<file path="config.mk">
export PLATFORM = asap7
export DESIGN_NAME = mmio_regfile_map
export DESIGN_NICKNAME = d
export VERILOG_FILES = /design/src/rtl/mmio_regfile_map.sv
export SDC_FILE = /design/constraint.sdc
export NUM_CORES = 2
export LEC_CHECK = 0
export BUFFER_PORTS_ARGS = -buffer_cell BUFx2_ASAP7_75t_R
export CAP_MARGIN = 20
export CORE_ASPECT_RATIO = 0.6
export CORE_MARGIN = 1
export CORE_UTILIZATION = 50
export CORNER = BC
export CTS_BUF_LIST = BUFx8_ASAP7_75t_R
export DETAILED_ROUTE_END_ITERATION = 8
export GPL_TIMING_DRIVEN = 0
export MAX_ROUTING_LAYER = M5
export PLACE_DENSITY = 0.8
export RECOVER_POWER = 25
export REMOVE_ABC_BUFFERS = 1
export SLEW_MARGIN = 20
export SYNTH_ARGS = -nofsm -noshare
export SYNTH_HDL_FRONTEND = slang
export SYNTH_SLANG_ARGS = --single-unit
export TNS_END_PERCENT = 5
</file>
<file path="constraint.sdc">
# times in ps, capacitances in fF
create_clock -name clk -period 435 [get_ports clk]
set_input_delay 87 -clock clk [delete_from_list [all_inputs] [get_ports clk]]
set_output_delay 87 -clock clk [all_outputs]
set_load 3 [all_outputs]
</file>
<file path="src/rtl/mmio_regfile_map.sv">
// mmio_regfile_map: dual-port address decoder and MMIO register file placed in
// front of the shared SRAM. Low addresses map to a strided bank of registers;
// addresses at or above SRAM_BASE go to the external SRAM. A small set of flag
// registers carries start/done handshakes for the accelerators.
// Optional feature macro: MEMMAP_ERR_EN (registered unmapped-access pulses on
// err_a/err_b; when undefined both outputs are tied low).
module mmio_regfile_map #(
   parameter int                     DATA_WIDTH      = 32,
   parameter int                     ADDR_WIDTH      = 32,
   parameter int                     NUM_REGS        = 16,
   parameter int                     REG_STRIDE_LOG2 = 8,
   parameter logic [ADDR_WIDTH-1:0]  SRAM_BASE       = 32'h0000_1000,
   parameter int                     NUM_ACCEL       = 3,
   parameter int                     FLAG_BASE       = 10
) (
   input  logic                           clk,
   input  logic                           rst_n,
   input  logic [ADDR_WIDTH-1:0]          addr_a,
   input  logic [ADDR_WIDTH-1:0]          addr_b,
   input  logic [DATA_WIDTH-1:0]          data_a,
   input  logic [DATA_WIDTH-1:0]          data_b,
   input  logic                           we_a,
   input  logic                           we_b,
   output logic [DATA_WIDTH-1:0]          q_a,
   output logic [DATA_WIDTH-1:0]          q_b,
   output logic                           sram_we_a,
   output logic                           sram_we_b,
   input  logic [DATA_WIDTH-1:0]          sram_q_a,
   input  logic [DATA_WIDTH-1:0]          sram_q_b,
   output logic [NUM_REGS*DATA_WIDTH-1:0] regs_flat,
   output logic [NUM_ACCEL-1:0]           start,
   input  logic [NUM_ACCEL-1:0]           done,
   output logic                           err_a,
   output logic                           err_b
);

   localparam int IDX_W = ADDR_WIDTH - REG_STRIDE_LOG2;
   localparam int RI_W  = $clog2(NUM_REGS);

   localparam logic [1:0] SEL_NONE = 2'd0;
   localparam logic [1:0] SEL_SRAM = 2'd1;
   localparam logic [1:0] SEL_REG  = 2'd2;

   logic [DATA_WIDTH-1:0] regs_r     [NUM_REGS];
   logic [DATA_WIDTH-1:0] regs_nxt_s [NUM_REGS];
   logic [NUM_ACCEL-1:0]  start_nxt_s;
   logic [NUM_ACCEL-1:0]  start_r;

   logic                  sram_hit_a_s, sram_hit_b_s;
   logic                  reg_hit_a_s, reg_hit_b_s;
   logic [RI_W-1:0]       idx_a_s, idx_b_s;
   logic                  wr_a_s, wr_b_s;

   logic [1:0]            sel_a_r, sel_b_r;
   logic [DATA_WIDTH-1:0] rdreg_a_r, rdreg_b_r;

   // Address decode: SRAM window, aligned in-range register hit, else unmapped.
   always_comb begin
      sram_hit_a_s = (addr_a >= SRAM_BASE);
      sram_hit_b_s = (addr_b >= SRAM_BASE);
      reg_hit_a_s  = !sram_hit_a_s
                     && (addr_a[ADDR_WIDTH-1:REG_STRIDE_LOG2] < IDX_W'(NUM_REGS))
                     && (addr_a[REG_STRIDE_LOG2-1:0] == '0);
      reg_hit_b_s  = !sram_hit_b_s
                     && (addr_b[ADDR_WIDTH-1:REG_STRIDE_LOG2] < IDX_W'(NUM_REGS))
                     && (addr_b[REG_STRIDE_LOG2-1:0] == '0);
      idx_a_s      = addr_a[REG_STRIDE_LOG2 +: RI_W];
      idx_b_s      = addr_b[REG_STRIDE_LOG2 +: RI_W];
      wr_a_s       = we_a && reg_hit_a_s;
      wr_b_s       = we_b && reg_hit_b_s;
   end

   assign sram_we_a = we_a && sram_hit_a_s;
   assign sram_we_b = we_b && sram_hit_b_s;

   // Next register state: B first so A overrides on a same-index collision,
   // then done clears and start qualification on the flag registers.
   always_comb begin
      regs_nxt_s  = regs_r;
      start_nxt_s = '0;
      if (wr_b_s) begin
         regs_nxt_s[idx_b_s] = data_b;
      end else begin
         regs_nxt_s[idx_b_s] = regs_nxt_s[idx_b_s];
      end
      if (wr_a_s) begin
         regs_nxt_s[idx_a_s] = data_a;
      end else begin
         regs_nxt_s[idx_a_s] = regs_nxt_s[idx_a_s];
      end
      for (int k = 0; k < NUM_ACCEL; k++) begin
         if (done[k]) begin
            regs_nxt_s[FLAG_BASE+k] = '0;
            start_nxt_s[k]          = 1'b0;
         end else if (((wr_a_s && (idx_a_s == RI_W'(FLAG_BASE + k)))
                       || (wr_b_s && (idx_b_s == RI_W'(FLAG_BASE + k))))
                      && (regs_r[FLAG_BASE+k] == '0)
                      && (regs_nxt_s[FLAG_BASE+k] != '0)) begin
            start_nxt_s[k] = 1'b1;
         end else begin
            start_nxt_s[k] = 1'b0;
         end
      end
   end

   // Register bank, start pulses, per-port read selects and old-value capture.
   always_ff @(posedge clk or negedge rst_n) begin
      if (!rst_n) begin
         for (int i = 0; i < NUM_REGS; i++) begin
            regs_r[i] <= '0;
         end
         start_r   <= '0;
         sel_a_r   <= SEL_NONE;
         sel_b_r   <= SEL_NONE;
         rdreg_a_r <= '0;
         rdreg_b_r <= '0;
      end else begin
         regs_r    <= regs_nxt_s;
         start_r   <= start_nxt_s;
         sel_a_r   <= sram_hit_a_s ? SEL_SRAM : (reg_hit_a_s ? SEL_REG : SEL_NONE);
         sel_b_r   <= sram_hit_b_s ? SEL_SRAM : (reg_hit_b_s ? SEL_REG : SEL_NONE);
         rdreg_a_r <= reg_hit_a_s ? regs_r[idx_a_s] : '0;
         rdreg_b_r <= reg_hit_b_s ? regs_r[idx_b_s] : '0;
      end
   end

   // Independent per-port read muxes driven by each port's own select.
   always_comb begin
      case (sel_a_r)
         SEL_SRAM: q_a = sram_q_a;
         SEL_REG:  q_a = rdreg_a_r;
         default:  q_a = '0;
      endcase
      case (sel_b_r)
         SEL_SRAM: q_b = sram_q_b;
         SEL_REG:  q_b = rdreg_b_r;
         default:  q_b = '0;
      endcase
   end

   assign start = start_r;

   generate
      for (genvar g = 0; g < NUM_REGS; g++) begin : g_flat
         assign regs_flat[g*DATA_WIDTH +: DATA_WIDTH] = regs_r[g];
      end
   endgenerate

`ifdef MEMMAP_ERR_EN
   logic err_a_r, err_b_r;

   // Registered pulse for any access that hits neither SRAM nor a register.
   always_ff @(posedge clk or negedge rst_n) begin
      if (!rst_n) begin
         err_a_r <= 1'b0;
         err_b_r <= 1'b0;
      end else begin
         err_a_r <= !sram_hit_a_s && !reg_hit_a_s;
         err_b_r <= !sram_hit_b_s && !reg_hit_b_s;
      end
   end

   assign err_a = err_a_r;
   assign err_b = err_b_r;
`else
   assign err_a = 1'b0;
   assign err_b = 1'b0;
`endif

endmodule

</file>
# Word level (Yosys, flattened, before mapping)
# Cells that the tools add are included.
# W data, S select, Z words.
# classes
n_eq_ne	10
muxes	36
n_bitwise	2
reduce_logical	35
n_lt_le_gt_ge	8
# op_table
operator	n
$bwmux W512	4
$mux W512	2
$mux W32	13
$bmux W32 S4	3
$demux W32 S4	2
$pmux W32 S2	2
$logic_not A32 Y1	3
$reduce_bool A32 Y1	3
$ge A32 B13 Y1 const B	2
$lt A24 B5 Y1 const B	2
$eq A4 B4 Y1 const B	6
$logic_and A1 B1 Y1	22
$logic_not A8 Y1	2
$ge A5 B5 Y1 const B	2
$lt A5 B1 Y1 const B	2
$not A4 Y5	2
$mux W2	4
$mux W1	6
$eq A2 B1 Y1 const B	2
$eq A2 B2 Y1 const B	2
$logic_or A1 B1 Y1	3
$logic_not A1 Y1	2
# word_totals
reg_bits	583
wordCells	112

# Logic depth before layout (Yosys ltp)
# depth
depth_word	16
ltp_mapped	11

# Worst setup path after synthesis
# OpenSTA, ideal clock, no wires.
# synth_path
path_kind	input to register
start	in addr_b[26]
end	reg regs_r (netlist bit regs_flat[164])
setup_time_ps	14.8
n_path_buf	3
t_required_ps	420.2
cell_stages	11
path_slack_ps	94.0
arrival_time_ps	326.2
path_cell_list	OR4x1 -> OR5x1 -> NOR3x1 -> NAND2x1 -> BUFx2 -> OR4x1 -> BUFx2 -> BUFx2 -> NAND2x1 -> OA211x2 -> AO21x1
# synth_lines
item	line_no	rtl
start: declaration	19	input logic [ADDR_WIDTH-1:0] addr_b,
end signal: assignment	118	regs_r <= regs_nxt_s;
end: declaration	44	logic [DATA_WIDTH-1:0] regs_r [NUM_REGS];

# Final worst setup path
# layout_path
start	in addr_a[8]
end	reg rdreg_a_r[2]
# layout_via
elab_chain_cells	5
elab_cells_between_ends	10
# layout_rtl
item	line_no	rtl
start: declaration	18	input logic [ADDR_WIDTH-1:0] addr_a,
$ge A32 B13 Y1 / $not A4 Y5 (equally long branches)	59, 122	
$logic_not A1 Y1 / $bmux W32 S4 (equally long branches)	61, 122	
$logic_and A1 B1 Y1 / $mux W32 (equally long branches)	62, 122	
$logic_and A1 B1 Y1 / $mux W32 (equally long branches)	63, 122	
$mux W32 (*)	122	rdreg_a_r <= reg_hit_a_s ? regs_r[idx_a_s] : '0;
end signal: assignment	122	
end: declaration	55	logic [DATA_WIDTH-1:0] rdreg_a_r, rdreg_b_r;
# Mark *: on every way between the ends. The rest lies on a longest branch, timed or not. The select of a mux whose other input is x is not followed.

==> flow_summary_export.csv <==
group,metric,value,unit
route,ant_nets,0,
floorplanning,die_w,47.3,um
setup_path,critPathArrivalTime,552,ps
clock_tree,tritoncts,"done",
timing,worstMarginPinSlew,431,ps
power_and_ir_drop,p_per_area,5550,nW/um^2
cells_and_area,fin_util,0.582,
floorplanning,die_h,29.2,um
route,first_iter_violations,2268,
route,vias_per_cell,9.38,
route,wl_per_cell,3.80,um
timing,slew_headroom,-0.347,
floorplanning,dieArea,1380,um^2
cells_and_area,final_common_cell,"NAND2x1",
synth,synth-xor-area-share,0,
grt,grt_first_pass_wirelength,32900,um
grt,grt_pass1_vias,48800,
synth,syn_area_per_cell,0.122,um^2
synth,yosysSeqAreaShare,0.359,
setup_path,critPathMaxFanout,94,
cells_and_area,diodes,0,
cells_and_area,fill_cells,6541,
cells_and_area,nets,6259,
timing,fin_ws,-59.5,ps
clock_tree,cts_max_path_buffers,3,
clock_tree,htreeDepth,3,
synth,synth_comb_area_leader,"compound AO/OA/AOI/OAI gates",
placement,io_buffers,779,
timing,hold_violations,0,
timing,report.final.slew_viol_count,181,
grt,grt_max_degree,99,
setup_path,worstPathRequired,493,ps
synth,synth-compound-area-share,0.283,
synth,synth_fa_ha_area_frac,0,
setup_path,r2r_start,"regs_flat[370]",
floorplanning,io_pins,782,
synth,async_flop_share,1.00,
outcome,outcome,"finished with violations",
synth,synth_flop_cell,"DFFASRHQNx1",
outcome,violations,"capacitance limit, slew limit, setup timing",
route,drc,0,
grt,busiest_layer,"M2",
power_and_ir_drop,ir_drop,2.41,mV
floorplanning,core-area,1220,um^2
grt,use_m3,0.383,
floorplanning,rows,100,
route,finalWirelength,24200,um
clock_tree,clock-sinks,583,
synth,syn_inst,5049,
grt,grt_util_all_layers,0.260,
cells_and_area,drive_above_1_share,0.365,
min_path,min_from,"data_a[9]",
synth,yosys.area_share.simple,0.252,
synth,yosys_warnings,1,
setup_path,path_class,"input pin to flop",
setup_path,endpoint_kind,"flop",
placement,pre_cts_slack,-93.7,ps
clock_tree,cts_buffers,69,
timing,setup_tns,-682,ps
clock_tree,clock_latency,74,ps
placement,dp_hpwl,16600,um
min_path,hold_path.class,"input pin to flop",
timing,post-route-min-period,494,ps
cells_and_area,syn2layout_area_growth,15.5,%
timing,layout_worst_path_cycle_share,1.14,
clock_tree,hold_buffers,0,
synth,synth_area,615,um^2
timing,rsz0062_at_grt,"no",
setup_path,cp-start-kind,"input pin",
clock_tree,root_buffer,"BUFx8",
placement,gp_congestion,0.710,
floorplanning,initial_core_util,0.504,
grt,use_m2,0.470,
route,drt_first_pass_iters,6,
timing,fin_skew,4.89,ps
timing,setup_viol,55,
timing,fmax,2.02,GHz
synth,ys_types,26,
route,vias,59700,
flow_run,maxCapViolCount,2,
grt,grt_use_m4,0.0873,
cells_and_area,final_cell_mix,"NAND2x1, OA211x2, BUFx2, INVx1",
grt,gr-total-overflow,0,
synth,synth_seq_cells,583,
power_and_ir_drop,p_leak,489,nW
clock_tree,clk_pin_slew,13,ps
setup_path,crit_path_start,"addr_a[8]",
## worst paths after layout
path                       depth (start not counted)  slack (ps)        endpoint
min in group asynchronous                          1          50  regs_flat[162]
setup reg to reg                                   7         172        start[1]
setup / recovery                                   9         -59    rdreg_a_r[2]
max in group asynchronous                          4         -10  regs_flat[133]
hold reg to reg                                    3          72  regs_flat[402]
hold / removal                                     2          46  regs_flat[169]
## cells in the mapped netlist, types with 2 or more instances
master / n / area share
AND2x2: 106 / 0.015
AND3x1: 147 / 0.021
AND4x1: 33 / 0.0055
AND5x1: 7 / 0.0013
AO21x1: 419 / 0.060
AO22x1: 64 / 0.014
AO32x1: 71 / 0.013
BUFx2: 510 / 0.060
BUFx3: 5 / 0.00071
BUFx6f: 8 / 0.0019
DFFASRHQNx1: 583 / 0.36
INVx1: 597 / 0.042
NAND2x1: 1039 / 0.15
NOR2x1: 6 / 0.00085
NOR3x1: 2 / 0.00052
OA211x2: 952 / 0.18
OA21x2: 89 / 0.015
OA31x2: 3 / 0.0011
OR2x2: 72 / 0.010
OR3x1: 271 / 0.039
OR4x1: 38 / 0.0063
OR5x1: 23 / 0.0044
## where the power goes
part	internal [mW]	switching [mW]	total, mW
combinational	0.251	0.392	0.643
clock	0.947	0.795	1.74
sequential	1.55	0.0000000548	1.55
## worst max-delay path, cell delays in order
cell     delay (ps)
BUFx8            25
BUFx16f          33
BUFx16f          55
BUFx16f          46
NAND2x1          32
OA211x2          24
OR3x1            14
AND3x1           20
OA21x2           18
## state kept, by name, summed over array words and instances (netlist names)
name / count
rdreg_a_r: 32
start: 3
rdreg_b_r: 32
regs_flat: 512
sel_a_r: 2
sel_b_r: 2
## repair_timing
| action | CTS | global route |
|---|---|---|
| endpoints found under the hold margin | 0 | 0 |
| resized for setup | 4 | 12 |
| pin swaps | 1 | 3 |
| setup buffers | 0 | 1 |
| gates cloned | 0 | 2 |
| setup endpoints to repair | 10 | 57 |
## stage by stage
step | power (mW) | instance area, um^2 | hold WS, ps | instances
after global routing | 4.00 | 710 | 39.5 | 6360
after CTS | 3.90 | 710 | 14.0 | 6351
after detailed placement | 2.21 | 692 | 70.3 | 6231
final | 3.94 | 710 | 45.7 | 6360
after global placement | 2.37 | 666 | 70.3 | 6139
after floorplan | 1.89 | 602 | 66.6 | 5109
## kinds of logic (layout without fill, tap and decap cells)
family / after synthesis / after routing
buffers and inverters: 1120 / 1595
other: 2 / 585
DFF: 583 / 583
AOI/OAI and AO/OA: 1599 / 1599
and+or+nand+nor: 1745 / 1747
## layout make-up
type / instances / area, um^2 / area share
clock buffers: 90 / 15.7 / 0.0222
well taps: 251 / 7.32 / 0.0103
multi-input cells: 3346 / 330 / 0.464
tie cells: 585 / 25.6 / 0.0360
flip-flops and latches: 583 / 221 / 0.311
inverters: 597 / 26.6 / 0.0375
repair buffers: 878 / 82.6 / 0.116
clock inverters: 30 / 1.47 / 0.00207
## per-layer routing
| layer | wire length [um] | up-vias | part of all wire |
|---|---|---|---|
| M5 | 989 | 0 | 0.041 |
| M6 | 0 | 0 | 0 |
| M3 | 10900 | 7889 | 0.45 |
| M4 | 5140 | 1047 | 0.21 |
| M7 | 0 | - | 0 |
| M1 | - | 18900 | - |
| M2 | 7110 | 31800 | 0.29 |
No activity file was read; power rests on OpenSTA's default activity.
